The PDK used here is IHP SG13G2 with a modified .lib file: the timing, capacitance and power values were changed, while the .lef, .gds and wire RC files are unchanged. All results below are for the modified .lib, and differ from what the original PDK gives.

### src/rtl/rcu_pkg.sv
// Shared types and constants for the USB-style packet receive control unit.
package rcu_pkg;

  typedef enum logic [2:0] {
    IDLE,
    SYNC_WAIT,
    PID_WAIT,
    DATA_WAIT,
    EOP_WAIT,
    ERR,
    ERR_EOP
  } rcu_state_e;

  localparam logic [7:0] DEFAULT_SYNC = 8'h80;

  localparam logic [3:0] PID_OUT   = 4'b0001;
  localparam logic [3:0] PID_IN    = 4'b1001;
  localparam logic [3:0] PID_DATA0 = 4'b0011;
  localparam logic [3:0] PID_DATA1 = 4'b1011;
  localparam logic [3:0] PID_ACK   = 4'b0010;
  localparam logic [3:0] PID_NAK   = 4'b1010;

endpackage

### src/rtl/flex_counter.sv
// Generic up-counter with synchronous clear, programmable rollover value and
// a registered flag that is high while the count equals the rollover value.
module flex_counter #(
  parameter int NUM_CNT_BITS = 4
) (
  input  logic                    clk,
  input  logic                    n_rst,
  input  logic                    clear,
  input  logic                    count_enable,
  input  logic [NUM_CNT_BITS-1:0] rollover_val,
  output logic [NUM_CNT_BITS-1:0] count_out,
  output logic                    rollover_flag
);

  logic [NUM_CNT_BITS-1:0] count_q, count_d;
  logic                    flag_q, flag_d;

  always_comb begin
    count_d = count_q;
    flag_d  = flag_q;
    if (clear) begin
      count_d = '0;
      flag_d  = 1'b0;
    end else if (count_enable) begin
      if (count_q == rollover_val) count_d = NUM_CNT_BITS'(1);
      else                         count_d = count_q + NUM_CNT_BITS'(1);
      flag_d = (count_d == rollover_val);
    end
  end

  always_ff @(posedge clk or negedge n_rst) begin
    if (!n_rst) begin
      count_q <= '0;
      flag_q  <= 1'b0;
    end else begin
      count_q <= count_d;
      flag_q  <= flag_d;
    end
  end

  assign count_out     = count_q;
  assign rollover_flag = flag_q;

endmodule

### src/rtl/rcv_control_unit.sv
// Packet-level receive FSM: validates SYNC/PID, streams payload bytes to the
// RX FIFO, checks EOP alignment and payload length, reports done or error.
module rcv_control_unit
  import rcu_pkg::*;
#(
  parameter logic [7:0] SYNC_BYTE = DEFAULT_SYNC,
  parameter int         MAX_BYTES = 64,
  parameter int         CNT_W     = 7
) (
  input  logic             clk,
  input  logic             rst,
  input  logic             d_edge,
  input  logic             shift_enable,
  input  logic             byte_received,
  input  logic             eop,
  input  logic [7:0]       rcv_data,
  output logic             rcving,
  output logic             timer_reset,
  output logic             w_enable,
  output logic [7:0]       rx_data,
  output logic [3:0]       pid,
  output logic             pid_valid,
  output logic             rx_error,
  output logic             packet_done,
  output logic [CNT_W-1:0] byte_count
);

  rcu_state_e state_q, state_d;
  logic       w_enable_q, w_enable_d;
  logic [7:0] rx_data_q, rx_data_d;
  logic [3:0] pid_q, pid_d;
  logic       pid_valid_q, pid_valid_d;
  logic       rx_error_q, rx_error_d;
  logic       done_q, done_d;
  logic       aligned_q, aligned_d;
  logic       cnt_clear, cnt_en, cnt_full;
  logic       eop_s, pid_ok;

  assign eop_s  = eop & shift_enable;
  assign pid_ok = (rcv_data[3:0] == ~rcv_data[7:4]);

  always_comb begin
    state_d     = state_q;
    w_enable_d  = 1'b0;
    rx_data_d   = rx_data_q;
    pid_d       = pid_q;
    pid_valid_d = pid_valid_q;
    rx_error_d  = rx_error_q;
    done_d      = 1'b0;
    aligned_d   = aligned_q;
    cnt_clear   = 1'b0;
    cnt_en      = 1'b0;

    case (state_q)
      IDLE: begin
        if (d_edge) begin
          state_d     = SYNC_WAIT;
          rx_error_d  = 1'b0;
          pid_valid_d = 1'b0;
          aligned_d   = 1'b0;
          cnt_clear   = 1'b1;
        end
      end
      SYNC_WAIT: begin
        if (byte_received) state_d = (rcv_data == SYNC_BYTE) ? PID_WAIT : ERR;
        if (eop_s)         state_d = ERR_EOP;
      end
      PID_WAIT: begin
        if (byte_received) begin
          if (pid_ok) begin
            pid_d       = rcv_data[3:0];
            pid_valid_d = 1'b1;
            aligned_d   = 1'b1;
            state_d     = DATA_WAIT;
          end else begin
            state_d = ERR;
          end
        end
        if (eop_s) state_d = ERR_EOP;
      end
      DATA_WAIT: begin
        if (shift_enable && !eop) aligned_d = 1'b0;
        // cnt_full mirrors byte_count == MAX_BYTES, so the counter never wraps
        if (byte_received) begin
          if (!cnt_full) begin
            w_enable_d = 1'b1;
            rx_data_d  = rcv_data;
            cnt_en     = 1'b1;
            aligned_d  = 1'b1;
          end else begin
            state_d = ERR;
          end
        end
        // an EOP landing on a byte boundary pulse is always treated as an error
        if (eop_s) state_d = (aligned_q && !byte_received) ? EOP_WAIT : ERR_EOP;
      end
      EOP_WAIT: begin
        if (d_edge) begin
          state_d = IDLE;
          done_d  = 1'b1;
        end
      end
      ERR: begin
        if (eop_s) state_d = ERR_EOP;
      end
      ERR_EOP: begin
        if (d_edge) state_d = IDLE;
      end
      default: state_d = IDLE;
    endcase

    if (state_d == ERR || state_d == ERR_EOP) rx_error_d = 1'b1;
  end

  always_ff @(posedge clk or posedge rst) begin
    if (rst) begin
      state_q     <= IDLE;
      w_enable_q  <= 1'b0;
      rx_data_q   <= '0;
      pid_q       <= '0;
      pid_valid_q <= 1'b0;
      rx_error_q  <= 1'b0;
      done_q      <= 1'b0;
      aligned_q   <= 1'b0;
    end else begin
      state_q     <= state_d;
      w_enable_q  <= w_enable_d;
      rx_data_q   <= rx_data_d;
      pid_q       <= pid_d;
      pid_valid_q <= pid_valid_d;
      rx_error_q  <= rx_error_d;
      done_q      <= done_d;
      aligned_q   <= aligned_d;
    end
  end

  flex_counter #(
    .NUM_CNT_BITS(CNT_W)
  ) u_byte_cnt (
    .clk          (clk),
    .n_rst        (~rst),
    .clear        (cnt_clear),
    .count_enable (cnt_en),
    .rollover_val (CNT_W'(MAX_BYTES)),
    .count_out    (byte_count),
    .rollover_flag(cnt_full)
  );

  assign rcving      = (state_q != IDLE);
  assign timer_reset = (state_q == IDLE);
  assign w_enable    = w_enable_q;
  assign rx_data     = rx_data_q;
  assign pid         = pid_q;
  assign pid_valid   = pid_valid_q;
  assign rx_error    = rx_error_q;
  assign packet_done = done_q;

endmodule
### config.mk
export PLATFORM = ihp-sg13g2
export DESIGN_NAME = rcv_control_unit
export DESIGN_NICKNAME = d
export VERILOG_FILES = /design/src/rtl/rcu_pkg.sv /design/src/rtl/flex_counter.sv /design/src/rtl/rcv_control_unit.sv
export SDC_FILE = /design/constraint.sdc
export NUM_CORES = 1
export LEC_CHECK = 0
export BUFFER_PORTS_ARGS = -buffer_cell sg13g2_buf_4
export CORE_MARGIN = 22
export CORE_UTILIZATION = 55
export CTS_BUF_LIST = sg13g2_buf_8
export DETAILED_ROUTE_END_ITERATION = 10
export GPL_TIMING_DRIVEN = 0
export HOLD_SLACK_MARGIN = 0.15
export LIB_FILES = /design/modified/sg13g2_stdcell_typ_1p20V_25C.lib
export PLACE_DENSITY_LB_ADDON = 0.25
export SETUP_SLACK_MARGIN = 0.5
export SLEW_MARGIN = 20
export SYNTH_ARGS = -nofsm -noshare
export SYNTH_HDL_FRONTEND = slang
export SYNTH_SLANG_ARGS = --single-unit
### constraint.sdc
create_clock -name clk -period 1.75 [get_ports clk]
set_input_delay 0.2625 -clock clk [delete_from_list [all_inputs] [get_ports clk]]
set_output_delay 0.2625 -clock clk [all_outputs]
set_load 0.01 [all_outputs]
### ihp-sg13g2_excerpts/config.mk
# From ihp-sg13g2/config.mk (excerpt)
# The design's config.mk overrides what is set with ?=.
export DONT_USE_CELLS += \
sg13g2_lgcp_1 \
sg13g2_sighold \
sg13g2_slgcp_1 \
sg13g2_dfrbp_2
export CORE_MARGIN ?= 17.5
export PLACE_DENSITY ?= 0.65
export MIN_ROUTING_LAYER    ?= Metal2
export MAX_ROUTING_LAYER    ?= Metal5
### ihp-sg13g2_excerpts/tech.lef
# From ihp-sg13g2/lef/sg13g2_tech.lef (excerpt)
LAYER Metal1
  TYPE ROUTING ;
  DIRECTION HORIZONTAL ;
  PITCH 0.42 ;
  WIDTH 0.16 ;
END Metal1
LAYER Metal2
  TYPE ROUTING ;
  DIRECTION VERTICAL ;
  PITCH 0.48 ;
  WIDTH 0.20 ;
END Metal2
LAYER Metal3
  TYPE ROUTING ;
  DIRECTION HORIZONTAL ;
  PITCH 0.42 ;
  WIDTH 0.20 ;
END Metal3
LAYER Metal4
  TYPE ROUTING ;
  DIRECTION VERTICAL ;
  PITCH 0.48 ;
  WIDTH 0.20 ;
END Metal4
LAYER Metal5
  TYPE ROUTING ;
  DIRECTION HORIZONTAL ;
  PITCH 0.42 ;
  WIDTH 0.20 ;
END Metal5
# From ihp-sg13g2/lef/sg13g2_stdcell.lef (excerpt)
SITE CoreSite
  CLASS CORE ;
  SIZE 0.48 BY 3.78 ;
END CoreSite
### ihp-sg13g2_excerpts/setRC.tcl
# From ihp-sg13g2/setRC.tcl (excerpt)
# kohm/um and pF/um, for estimates until the routed wires are extracted.
set_layer_rc -layer Metal2 -resistance 2.53519E-03 -capacitance 1.69121E-04
set_layer_rc -layer Metal3 -resistance 1.54329E-03 -capacitance 1.82832E-04
set_layer_rc -layer Metal4 -resistance 6.31424E-04 -capacitance 1.66454E-04
set_layer_rc -layer Metal5 -resistance 6.84051E-04 -capacitance 8.57431E-05
set_wire_rc -signal -resistance 2.07259E-03 -capacitance 1.73072E-04
set_wire_rc -clock -resistance 2.48603E-03 -capacitance 1.44812E-04
### ihp-sg13g2_excerpts/modified/cells.lib
/* modified .lib: these are not the original PDK's values */
/* An excerpt, not the whole library; the values are the modified ones that the flow read. It holds,
   for a selection of cell families, the type with the most total area after synthesis (run 1). Some
   cells of the worst setup path after layout (run 1) are included. Some of that path's arcs have
   their delay table, with only the index points near the path's slews and loads. Of an arc's
   conditions, only those that set its delay on the path are kept. The other tables are samples, cut
   to their first index points. Other cells, attributes and tables are omitted. */
/* /design/modified/sg13g2_stdcell_typ_1p20V_25C.lib (modified) */
library (sg13g2_stdcell_typ_1p20V_25C) {
  delay_model : table_lookup;
  capacitive_load_unit (1,pf);
  leakage_power_unit : "1pW";
  time_unit : "1ns";
  voltage_unit : "1V";
  input_threshold_pct_fall : 50;
  input_threshold_pct_rise : 50;
  nom_voltage : 1.2;
  output_threshold_pct_fall : 50;
  output_threshold_pct_rise : 50;
  slew_lower_threshold_pct_fall : 20;
  slew_lower_threshold_pct_rise : 20;
  slew_upper_threshold_pct_fall : 80;
  slew_upper_threshold_pct_rise : 80;
  power_lut_template (POWER_7x7ds1) {
    variable_1 : input_transition_time;
    variable_2 : total_output_net_capacitance;
  }
  lu_table_template (TIMING_DELAY_7x7ds1) {
    variable_1 : input_net_transition;
    variable_2 : total_output_net_capacitance;
  }
  power_lut_template (passive_POWER_7x1ds1) {
    variable_1 : input_transition_time;
  }
  cell (sg13g2_a21oi_1) {
    area : 9.072;
    cell_leakage_power : 144.241;
    pin (Y) {
      direction : "output";
      function : "!((A1*A2)+B1)";
      max_capacitance : 0.3;
    }
    pin (A1) {
      direction : "input";
      capacitance : 0.00334545;
    }
    pin (A2) {
      direction : "input";
      capacitance : 0.00338493;
    }
    pin (B1) {
      direction : "input";
      capacitance : 0.0031949;
    }
  }
  cell (sg13g2_a221oi_1) {
    area : 14.5152;
    pin (Y) {
      direction : "output";
      function : "!((A1*A2)+(B1*B2)+C1)";
      max_capacitance : 0.3;
      timing () {
        related_pin : "A2";
        timing_sense : negative_unate;
        timing_type : combinational;
        when : "(A1 * B1 * !B2 * !C1)";
        cell_rise (TIMING_DELAY_7x7ds1) {
          index_1 ("0.0186, 0.0966");
          index_2 ("0.001, 0.0234");
          values ( \
            "0.179118, 0.480601", \
            "0.224821, 0.528203" \
          );
        }
      }
    }
    pin (A1) {
      direction : "input";
      capacitance : 0.00329287;
    }
    pin (A2) {
      direction : "input";
      capacitance : 0.00333274;
    }
    pin (B1) {
      direction : "input";
      capacitance : 0.00324623;
    }
    pin (B2) {
      direction : "input";
      capacitance : 0.00335285;
    }
    pin (C1) {
      direction : "input";
      capacitance : 0.00317005;
    }
  }
  cell (sg13g2_and2_1) {
    area : 9.072;
    cell_leakage_power : 188.526;
    pin (X) {
      direction : "output";
      function : "(A*B)";
      max_capacitance : 0.3;
    }
    pin (A) {
      direction : "input";
      capacitance : 0.0029748;
    }
    pin (B) {
      direction : "input";
      capacitance : 0.00296726;
    }
  }
  cell (sg13g2_and2_2) {
    area : 10.8864;
    pin (X) {
      direction : "output";
      function : "(A*B)";
      max_capacitance : 0.6;
      timing () {
        related_pin : "B";
        timing_sense : positive_unate;
        timing_type : combinational;
        cell_rise (TIMING_DELAY_7x7ds1) {
          index_1 ("0.0186, 0.0966, 0.174, 0.3294");
          index_2 ("0.001, 0.0468");
          values ( \
            "0.132164, 0.251254", \
            "0.183579, 0.303748", \
            "0.22125, 0.344105", \
            "0.277889, 0.406391" \
          );
        }
      }
    }
    pin (A) {
      direction : "input";
      capacitance : 0.00297021;
    }
    pin (B) {
      direction : "input";
      capacitance : 0.00298727;
    }
  }
  cell (sg13g2_buf_8) {
    area : 23.5872;
    cell_leakage_power : 1052.89;
    pin (X) {
      direction : "output";
      function : "A";
      max_capacitance : 2.4;
      timing () {
        related_pin : "A";
        timing_sense : positive_unate;
        timing_type : combinational;
        cell_fall (TIMING_DELAY_7x7ds1) {
          index_1 ("0.0186, 0.0966, 0.174");
          index_2 ("0.001, 0.1872");
          values ( \
            "0.0945612, 0.192876", \
            "0.150297, 0.250426", \
            "0.187406, 0.290781" \
          );
        }
      }
    }
    pin (A) {
      direction : "input";
      capacitance : 0.00916538;
    }
  }
  cell (sg13g2_dfrbpq_1) {
    area : 48.9888;
    cell_leakage_power : 857.667;
    pin (Q) {
      direction : "output";
      function : "IQ";
      max_capacitance : 0.3;
    }
    pin (CLK) {
      direction : "input";
      capacitance : 0.00318513;
      internal_power () {
        rise_power (passive_POWER_7x1ds1) {
          index_1 ("0.0186, 0.0966, 0.174");
          values ( \
            "0.00850604, 0.00820859, 0.00822891" \
          );
        }
      }
    }
    pin (D) {
      direction : "input";
      capacitance : 0.00163256;
    }
    pin (RESET_B) {
      direction : "input";
      capacitance : 0.00584966;
    }
    ff (IQ,IQN) {
      clear : "RESET_B'";
      clocked_on : "CLK";
      next_state : "D";
    }
  }
  cell (sg13g2_dfrbpq_2) {
    area : 50.8032;
    pin (Q) {
      direction : "output";
      function : "IQ";
      max_capacitance : 0.6;
      timing () {
        related_pin : "CLK";
        timing_sense : non_unate;
        timing_type : rising_edge;
        cell_fall (TIMING_DELAY_7x7ds1) {
          index_1 ("0.0186, 0.0966");
          index_2 ("0.001, 0.0468, 0.078");
          values ( \
            "0.166796, 0.229169, 0.264228", \
            "0.204373, 0.266674, 0.301771" \
          );
        }
      }
    }
    pin (CLK) {
      direction : "input";
      capacitance : 0.00319592;
    }
    pin (D) {
      direction : "input";
      capacitance : 0.00163677;
    }
    pin (RESET_B) {
      direction : "input";
      capacitance : 0.00590033;
    }
    ff (IQ,IQN) {
      clear : "RESET_B'";
      clocked_on : "CLK";
      next_state : "D";
    }
  }
  cell (sg13g2_inv_1) {
    area : 5.4432;
    cell_leakage_power : 161.918;
    pin (Y) {
      direction : "output";
      function : "!(A)";
      max_capacitance : 0.3;
    }
    pin (A) {
      direction : "input";
      capacitance : 0.00312552;
    }
  }
  cell (sg13g2_inv_2) {
    area : 7.2576;
    pin (Y) {
      direction : "output";
      function : "!(A)";
      max_capacitance : 0.6;
      timing () {
        related_pin : "A";
        timing_sense : negative_unate;
        timing_type : combinational;
        cell_fall (TIMING_DELAY_7x7ds1) {
          index_1 ("0.0186, 0.0966");
          index_2 ("0.001, 0.0468, 0.078");
          values ( \
            "0.0211094, 0.0874336, 0.12951", \
            "0.0417461, 0.143044, 0.189149" \
          );
        }
      }
    }
    pin (A) {
      direction : "input";
      capacitance : 0.00618562;
    }
  }
  cell (sg13g2_mux2_1) {
    area : 18.144;
    cell_leakage_power : 426.166;
    pin (X) {
      direction : "output";
      function : "(!S*A0)+(S*A1)";
      max_capacitance : 0.3;
      timing () {
        related_pin : "A0";
        timing_sense : positive_unate;
        timing_type : combinational;
        cell_rise (TIMING_DELAY_7x7ds1) {
          index_1 ("0.0186, 0.0966, 0.174");
          index_2 ("0.001, 0.0234, 0.039");
          values ( \
            "0.0839835, 0.159055, 0.206242", \
            "0.121735, 0.19716, 0.24445", \
            "0.147425, 0.2238, 0.271242" \
          );
        }
      }
      internal_power () {
        related_pin : "S";
        rise_power (POWER_7x7ds1) {
          index_1 ("0.0186, 0.0966");
          index_2 ("0.001, 0.0234, 0.039");
          values ( \
            "0.00526453, 0.00548527, 0.00550122", \
            "0.00521155, 0.0054211, 0.00545498" \
          );
        }
      }
    }
    pin (A0) {
      direction : "input";
      capacitance : 0.00255811;
    }
    pin (A1) {
      direction : "input";
      capacitance : 0.00265384;
    }
    pin (S) {
      direction : "input";
      capacitance : 0.00464629;
    }
  }
  cell (sg13g2_nand2b_1) {
    area : 9.072;
    cell_leakage_power : 159.486;
    pin (Y) {
      direction : "output";
      function : "!(!A_N*B)";
      max_capacitance : 0.3;
      timing () {
        related_pin : "A_N";
        timing_sense : positive_unate;
        timing_type : combinational;
        cell_rise (TIMING_DELAY_7x7ds1) {
          index_1 ("0.0186, 0.0966");
          index_2 ("0.001, 0.0234");
          values ( \
            "0.0557362, 0.125792", \
            "0.091422, 0.162089" \
          );
        }
      }
    }
    pin (A_N) {
      direction : "input";
      capacitance : 0.00280272;
    }
    pin (B) {
      direction : "input";
      capacitance : 0.00378171;
    }
  }
  cell (sg13g2_nor2_1) {
    area : 7.2576;
    cell_leakage_power : 161.701;
    pin (Y) {
      direction : "output";
      function : "!(A+B)";
      max_capacitance : 0.3;
    }
    pin (A) {
      direction : "input";
      capacitance : 0.00331434;
    }
    pin (B) {
      direction : "input";
      capacitance : 0.00318178;
    }
  }
  cell (sg13g2_nor3_2) {
    area : 16.3296;
    pin (Y) {
      direction : "output";
      function : "!(A+B+C)";
      max_capacitance : 0.6;
      timing () {
        related_pin : "A";
        timing_sense : negative_unate;
        timing_type : combinational;
        cell_rise (TIMING_DELAY_7x7ds1) {
          index_1 ("0.0186, 0.0966");
          index_2 ("0.001, 0.0468");
          values ( \
            "0.0851809, 0.334906", \
            "0.115766, 0.368283" \
          );
        }
      }
    }
    pin (A) {
      direction : "input";
      capacitance : 0.00627806;
    }
    pin (B) {
      direction : "input";
      capacitance : 0.00626946;
    }
    pin (C) {
      direction : "input";
      capacitance : 0.00607332;
    }
  }
  cell (sg13g2_o21ai_1) {
    area : 9.072;
    cell_leakage_power : 222.886;
    pin (Y) {
      direction : "output";
      function : "!((A1+A2)*B1)";
      max_capacitance : 0.3;
      timing () {
        related_pin : "A1";
        timing_sense : negative_unate;
        timing_type : combinational;
        cell_rise (TIMING_DELAY_7x7ds1) {
          index_1 ("0.0186, 0.0966, 0.174");
          index_2 ("0.001, 0.0234, 0.039");
          values ( \
            "0.0648363, 0.216918, 0.321054", \
            "0.0924879, 0.248351, 0.352762", \
            "0.110467, 0.275252, 0.380045" \
          );
        }
      }
    }
    pin (A1) {
      direction : "input";
      capacitance : 0.00286582;
    }
    pin (A2) {
      direction : "input";
      capacitance : 0.00283951;
    }
    pin (B1) {
      direction : "input";
      capacitance : 0.00272819;
    }
  }
  cell (sg13g2_or3_1) {
    area : 12.7008;
    cell_leakage_power : 263.354;
    pin (X) {
      direction : "output";
      function : "(A+B+C)";
      max_capacitance : 0.3;
      timing () {
        related_pin : "A";
        timing_sense : positive_unate;
        timing_type : combinational;
        cell_rise (TIMING_DELAY_7x7ds1) {
          index_1 ("0.0186, 0.0966, 0.174");
          index_2 ("0.001, 0.0234, 0.039");
          values ( \
            "0.105227, 0.215481, 0.286728", \
            "0.17187, 0.282768, 0.35395", \
            "0.21718, 0.329857, 0.400977" \
          );
        }
      }
    }
    pin (A) {
      direction : "input";
      capacitance : 0.00246452;
    }
    pin (B) {
      direction : "input";
      capacitance : 0.00240125;
    }
    pin (C) {
      direction : "input";
      capacitance : 0.00228293;
    }
  }
  cell (sg13g2_xnor2_1) {
    area : 14.5152;
    cell_leakage_power : 245.406;
    pin (Y) {
      direction : "output";
      function : "!(A^B)";
      max_capacitance : 0.3;
      timing () {
        related_pin : "A";
        timing_sense : non_unate;
        timing_type : combinational;
        cell_rise (TIMING_DELAY_7x7ds1) {
          index_1 ("0.0186, 0.0966");
          index_2 ("0.001, 0.0234, 0.039");
          values ( \
            "0.084314, 0.288943, 0.428338", \
            "0.127004, 0.338804, 0.478762" \
          );
        }
      }
      internal_power () {
        related_pin : "B";
        rise_power (POWER_7x7ds1) {
          index_1 ("0.0186, 0.0966");
          index_2 ("0.001, 0.0234");
          values ( \
            "0.00509098, 0.00506982", \
            "0.00487518, 0.00497608" \
          );
        }
      }
    }
    pin (A) {
      direction : "input";
      capacitance : 0.00545314;
    }
    pin (B) {
      direction : "input";
      capacitance : 0.00493566;
    }
  }
}
# results with the modified .lib
# Use of the excerpt's cells after synthesis (run 1)
[synth_cells_by_type]
columns = ["cell_type", "n", "area_um2"]
rows = [
  ["dfrbpq_1", 28, 1371.7],
  ["mux2_1", 12, 217.7],
  ["xnor2_1", 8, 116.1],
  ["nor2_1", 11, 79.8],
  ["a21oi_1", 8, 72.6],
  ["buf_8", 3, 70.8],
  ["inv_1", 10, 54.4],
  ["nand2b_1", 6, 54.4],
  ["or3_1", 4, 50.8],
  ["a221oi_1", 2, 29.0],
  ["and2_1", 2, 18.1],
  ["o21ai_1", 1, 9.1],
  ["other types (17)", 46, 495.3],
  ["all cells", 141, 2639.9],
]

# Slew, load and delay along the final worst setup path (run 1)
# Extracted parasitics: loads include the wires, and delays are computed at the effective capacitance, not at the whole load.
[layout_launch]
path_kind = "register to register"
launch_clock_arrival_ns = 0.2310
[layout_arcs]
columns = ["cell_type", "arc", "edge_in_out", "wire_delay_in_ns", "input_transition_ns", "output_load_pF", "arc_delay_ns"]
rows = [
  ["dfrbpq_2", "CLK to Q", "rise to fall", 0.0000, 0.0486, 0.0139, 0.1988],
  ["buf_8", "A to X", "fall to fall", 0.0001, 0.0344, 0.0250, 0.1185],
  ["buf_16", "A to X", "fall to fall", 0.0003, 0.0374, 0.0249, 0.1145],
  ["nor3_2", "A to Y", "fall to rise", 0.0001, 0.0318, 0.0087, 0.1322],
  ["and2_2", "B to X", "rise to rise", 0.0001, 0.1211, 0.0139, 0.2296],
  ["buf_2", "A to X", "rise to rise", 0.0000, 0.0715, 0.0129, 0.1497],
  ["inv_2", "A to Y", "rise to fall", 0.0002, 0.0579, 0.0093, 0.0467],
  ["a221oi_1", "A2 to Y", "fall to rise", 0.0001, 0.0319, 0.0093, 0.2984],
  ["a21oi_2", "A2 to Y", "rise to fall", 0.0001, 0.2755, 0.0066, 0.1810],
]
[layout_path_end]
arrival_time_ns = 1.7013
required_time_ns = 1.8362
path_slack_ns = 0.1349

# results with the modified .lib
==> results.yml, run 1 <==
status:
  outcome: "finished clean"
yosys:
  ys_seq_elements: 28
  seq_area_frac_synth: 0.520
  syn_nets: 155
  netlist_area_sq_um: 2640
  yosysUniqueCellTypes: 29
  synthTopCellsByArea: "dfrbpq_1, mux2_1, xnor2_1, nor2_1, a21oi_1"
  synth_top_cell_by_area: "dfrbpq_1"
  synth.top_cell.area_share: 0.520
  syn_inst: 141
  synth_area_per_cell_sq_um: 18.7
  ys_warn_count: 1
final_layout:
  fin_area_sq_um: 3790
  fillers: 151
  layout-drive-gt1-share: 0.341
  nets: 230
  fin_util: 0.805
  syn_to_final_growth_pct: 43.4
  antennaDiodeCount: 0
place:
  hpwl_mm: 4.16
  port_buffers: 37
  place_area_sq_um: 3280
  gp_congestion: 0.523
critical_path:
  endpoint_kind: "flop"
  r2r_setup_slack_ns: 0.13
  r2r-start: "state_q[1]$_DFF_PP0_"
  crit_end: "rx_error$_DFFE_PP0P_"
  r2r-end: "rx_error$_DFFE_PP0P_"
  worstPathMaxFanout: 4
  reg2reg_depth: 8
  critPathKind: "reg -> reg"
  startpoint: "state_q[1]$_DFF_PP0_"
  critPathLaunchType: "flop"
  crit_required_ns: 1.84
  worstPathArrival_ns: 1.70
grt:
  grt_pass1_vias: 1355
  grt_max_degree: 9
  grtUsageTotal: 0.0671
  antenna_found_initial: 0
  gr-total-overflow: 0
  grt_pass1_wl_mm: 9.23
timing:
  fin_crit_sh: 0.923
  finalHoldViolCount: 0
  relSlewSlack: 0.849
  tns_ns: 0
  worst_pin_slew_ns: 0.378
  finalSetupViolations: 0
  drv_fanout: 0
  finalClockSkew_ns: 0.00283
  max_freq_mhz: 619
  rsz0062_at_grt: "yes"
  slew_violations: 0
  layout_min_cycle_time_ns: 1.62
routing:
  drc: 0
  wirelength_mm: 5.97
  route.metal3.wl_mm: 2.44
  via_count: 1341
  wl_metal4_microns: 401
  first_pass_iters: 4
  drt-wirelength-per-cell_microns: 27.9
  drtIter0Drc: 140
  metal2_length_mm: 3.14
  avgViaCountPerCell: 6.27
  antenna_left: 0
clock_network:
  htree_num_levels: 2
  cts_made_buffers: 5
  cts_buffer_depth: 2
  cts_root_buf: "buf_8"
  clk_latency_ns: 0.23
  clk_pin_slew_ns: 0.05
  cts_tree: "done"
  cts.sinks: 28
  postCtsHoldBufs: 0
floorplanning:
  num_rows: 18
  core-area_sq_um: 4700
  dieArea_sq_um: 12800
  num_io_pins: 39
  die_w_microns: 113
  initial_core_util: 0.561
  fp.dieH_microns: 113
  taps: 0
pwr:
  ir_worst_vdd_v: 0.00399
  power_leakage_nw: 172
  total_power_mw: 2.16
  powerDensity_nw_per_um2: 571
min_path:
  holdCritPathClass: "in -> reg"
flow_run:
  drv_cap: 0
[power breakdown]
part           internal, mW  switching [mW]  total (mW)
Sequential            0.862          0.0965       0.958
Clock                 0.221           0.153       0.374
Combinational         0.464           0.364       0.828
Total                  1.55           0.614        2.16
[worst max-delay path, cell delays in order (launching register included)]
cell and delay (ns):
dfrbpq_2 0.20, buf_8 0.12, buf_16 0.11, nor3_2 0.13
and2_2 0.23, buf_2 0.15, inv_2 0.05, a221oi_1 0.30
a21oi_2 0.18
[layout by cell type, fill, tap and decap left out, types with 2 or more instances in the layout]
cell / instances
inv_2: 2
nand3_1: 5
nor4_2: 4
buf_16: 3
nor2b_1: 5
xnor2_1: 8
dfrbpq_2: 2
nand2b_1: 6
a21o_1: 2
nand3b_1: 4
a21oi_1: 4
buf_2: 5
nor2_1: 10
dfrbpq_1: 26
mux2_1: 12
a21oi_2: 4
nor4_1: 3
nand2_1: 6
nor3_1: 3
inv_1: 8
buf_1: 20
buf_8: 13
nand4_1: 3
a221oi_1: 2
buf_4: 37
or3_1: 4
a22oi_1: 2
xor2_1: 2
[registers in the layout (all words and copies together) (netlist names)]
name                      cells
aligned_q                     1
rx_data                       8
w_enable                      1
pid_valid                     1
packet_done                   1
rx_error                      1
u_byte_cnt.count_out          7
state_q                       3
pid                           4
u_byte_cnt.rollover_flag      1
[worst min-delay path by stage]
stage	from	end	cells after the start
floorplan	u_byte_cnt.rollover_flag$_DFFE_PP0P_	u_byte_cnt.rollover_flag$_DFFE_PP0P_	2
global route	d_edge	packet_done$_DFF_PP0_	3
finish	d_edge	packet_done$_DFF_PP0_	3
detailed placement	pid[0]$_DFFE_PP0P_	pid[0]$_DFFE_PP0P_	1
global placement	rx_data[1]$_DFFE_PP0P_	rx_data[1]$_DFFE_PP0P_	1
CTS	d_edge	packet_done$_DFF_PP0_	3
[cell usage after synthesis]
| cell | n |
|---|---|
| buf_1 | 1 |
| and4_1 | 1 |
| buf_8 | 3 |
| nor2_1 | 11 |
| nand3_1 | 5 |
| nor3_1 | 4 |
| o21ai_1 | 1 |
| and2_1 | 2 |
| a21o_1 | 2 |
| nor4_1 | 5 |
| nand4_1 | 3 |
| a21oi_1 | 8 |
| nand2b_1 | 6 |
| mux2_1 | 12 |
| buf_2 | 1 |
| or3_1 | 4 |
| nand2_1 | 6 |
| xor2_1 | 2 |
| a22oi_1 | 2 |
| nand3b_1 | 4 |
| and3_1 | 1 |
| xnor2_1 | 8 |
| dfrbpq_1 | 28 |
| or2_1 | 1 |
| nor2b_1 | 5 |
| a221oi_1 | 2 |
| or4_1 | 1 |
| inv_1 | 10 |
| nor4_2 | 2 |
[routing by layer]
layer / track usage / share of wire / vias to the layer above
Metal1: - / - / 666
Metal2: 0.185 / 0.53 / 602
Metal3: 0.0924 / 0.41 / 73
Metal4: 0.00463 / 0.067 / 0
Metal5: 0 / 0 / -
[logic make-up after synthesis]
kind of cell | share of synthesized area
buffers and inverters | 0.0536
AO/OA/AOI/OAI | 0.0598
flip-flops | 0.520
XOR/XNOR | 0.0550
AND/OR/NAND/NOR | 0.230
multiplexers | 0.0825
[cell type report]
type,instances,area [sq um],area share
multi-input combinational,98,1180,0.312
buffer,5,140,0.0369
sequential,28,1380,0.363
timing repair buffer,68,913,0.241
inverter,10,58.1,0.0153
clock buffer,5,118,0.0311
[stage by stage]
| stage | hold WS (ns) | std cells | worst slack, ns |
|---|---|---|---|
| after global placement | 0.321 | 178 | 0.0837 |
| final | 0.254 | 214 | 0.135 |
| after detailed placement | 0.324 | 188 | -0.376 |
| after floorplan | 0.319 | 141 | 0.354 |
| after global routing | 0.240 | 214 | 0.0776 |
| after CTS | 0.238 | 209 | 0.188 |
[what timing repair did]
action,in CTS,in global routing
resized for setup,30,4
pin swaps,15,8
setup buffers,16,5
setup endpoints to repair,29,28
No activity file was read; power rests on OpenSTA's default activity.
==> run 2, diff against run 1 <==
--- a/config.mk
+++ b/config.mk
@@ -6,8 +6,7 @@
 export NUM_CORES = 1
 export LEC_CHECK = 0
 export BUFFER_PORTS_ARGS = -buffer_cell sg13g2_buf_4
-export CORE_MARGIN = 22
-export CORE_UTILIZATION = 55
+export CORE_UTILIZATION = 59
 export CTS_BUF_LIST = sg13g2_buf_8
 export DETAILED_ROUTE_END_ITERATION = 10
 export GPL_TIMING_DRIVEN = 0
==> constraint.sdc (replaced) <==
create_clock -name clk -period 2.05 [get_ports clk]
set_input_delay 0.3075 -clock clk [delete_from_list [all_inputs] [get_ports clk]]
set_output_delay 0.3075 -clock clk [all_outputs]
set_load 0.01 [all_outputs]
# results with the modified .lib
==> run 2 against run 1 <==
Worst setup slack gained 0.21 ns. Core utilization rose by 6.4 points. Worst hold slack better by 0.061 ns. Global-route usage up 1.4 points. Highest routed layer unchanged. Via count increased by 5.5%. Die area fell by 19%. Clock skew barely moved. Clock power shrank 14%. Cell area shrank 2.3%.
==> results.yml, run 2 (same netlist as run 1, synthesis figures left out) <==
place:
  dp.cells: 187
  port_buffers: 37
  gp_congestion: 0.508
  place_ws_ns: -0.114
  hpwl_mm: 4.07
floorplanning:
  dieArea_sq_um: 10400
  initial_core_util: 0.620
  num_rows: 17
  num_io_pins: 39
  die_w_microns: 102
  fp.dieH_microns: 102
  taps: 0
  core-area_sq_um: 4260
clock_network:
  cts.sinks: 28
  clk_pin_slew_ns: 0.05
  cts_tree: "done"
  cts_made_buffers: 5
  cts_buffer_depth: 2
  htree_num_levels: 2
  clk_latency_ns: 0.23
  cts_root_buf: "buf_8"
  postCtsHoldBufs: 0
critical_path:
  startpoint: "state_q[1]$_DFF_PP0_"
  reg2reg_depth: 8
  worstPathMaxFanout: 5
  critPathKind: "reg -> reg"
  endpoint_kind: "flop"
  r2r_setup_slack_ns: 0.34
  crit_end: "rx_error$_DFFE_PP0P_"
  r2r-end: "rx_error$_DFFE_PP0P_"
  worstPathArrival_ns: 1.77
  crit_required_ns: 2.12
  critPathLaunchType: "flop"
  r2r-start: "state_q[1]$_DFF_PP0_"
routing:
  avgViaCountPerCell: 6.64
  first_pass_iters: 4
  drc: 0
  via_count: 1415
  drt-wirelength-per-cell_microns: 30.2
  wirelength_mm: 6.42
  drtIter0Drc: 134
  antenna_left: 0
grt:
  gr-total-overflow: 0
  grtUsageTotal: 0.0814
  grt_pass1_vias: 1356
  grt_pass1_wl_mm: 9.35
  antenna_found_initial: 0
  grt_max_degree: 9
timing:
  setup_ws_ns: 0.344
  worst_pin_slew_ns: 0.424
  drv_fanout: 0
  layout_min_cycle_time_ns: 1.71
  slew_violations: 0
  tns_ns: 0
  relSlewSlack: 0.831
  finalClockSkew_ns: 0.00326
  finalHoldViolCount: 0
  max_freq_mhz: 586
  finalSetupViolations: 0
  fin_crit_sh: 0.832
  rsz0062_at_grt: "yes"
min_path:
  holdCritPathClass: "in -> reg"
  min_from: "d_edge"
flow_run:
  drv_cap: 0
pwr:
  powerDensity_nw_per_um2: 501
  ir_worst_vdd_v: 0.00405
  power_leakage_nw: 126
  total_power_mw: 1.85
final_layout:
  fillers: 115
  syn_to_final_growth_pct: 40.2
  final_cell_mix: "buf_4, dfrbpq_1, buf_1"
  layout_commonest_cell: "buf_4"
  fin_util: 0.870
  layout-drive-gt1-share: 0.329
  antennaDiodeCount: 0
  nets: 229
  largest_reg_flops: 8
  fin_cells: 213
status:
  outcome: "finished clean"
==> run 2: repair_timing <==
| item | 4_1_cts | 5_1_grt |
|---|---|---|
| setup endpoints to repair | 20 | 12 |
| setup buffers | 10 | 11 |
| gates resized for setup | 21 | 10 |
| gates cloned | 0 | 0 |
| pin swaps | 8 | 11 |
==> run 2: layout make-up <==
type	instances	area, sq um	area share
plain buffers	5	103	0.0279
clock buffers	5	118	0.0319
inverters	10	56.2	0.0152
multi-input cells	98	1180	0.319
flip-flops and latches	28	1380	0.372
repair buffers	67	869	0.235
==> run 2: how the worst min path moves through the flow <==
stage / end / slack [ns] / cells after the start
final: packet_done$_DFF_PP0_ / 0.31 / 3
after global routing: packet_done$_DFF_PP0_ / 0.31 / 3
after CTS: packet_done$_DFF_PP0_ / 0.32 / 3
after detailed placement: pid[1]$_DFFE_PP0P_ / 0.32 / 1
after global placement: rx_data[7]$_DFFE_PP0P_ / 0.32 / 1
after floorplan: u_byte_cnt.rollover_flag$_DFFE_PP0P_ / 0.32 / 2
==> run 2: power breakdown <==
group          switching, mW  internal, mW  total (mW)
Clock                  0.132         0.189       0.321
Combinational          0.325         0.386       0.712
Sequential            0.0860         0.736       0.822
Total                  0.543          1.31        1.85
==> run 2: metal layers <==
metal | wire [microns] | track usage
Metal2 | 3400 | 0.228
Metal5 | 0 | 0
Metal3 | 2390 | 0.106
Metal4 | 636 | 0.0103
==> run 2: worst max-delay path, stage by stage (launching register included) <==
cell      delay, ns
dfrbpq_2       0.20
buf_8          0.12
buf_16         0.12
nor3_2         0.14
and2_2         0.25
buf_1          0.14
inv_2          0.06
a221oi_1       0.29
a21oi_1        0.21
==> run 2: stage by stage <==
stage / hold WS (ns) / area, sq um
global route: 0.306 / 3700
detailed placement: 0.323 / 3240
CTS: 0.320 / 3560
floorplan: 0.319 / 2640
global placement: 0.322 / 3180
finish: 0.314 / 3700
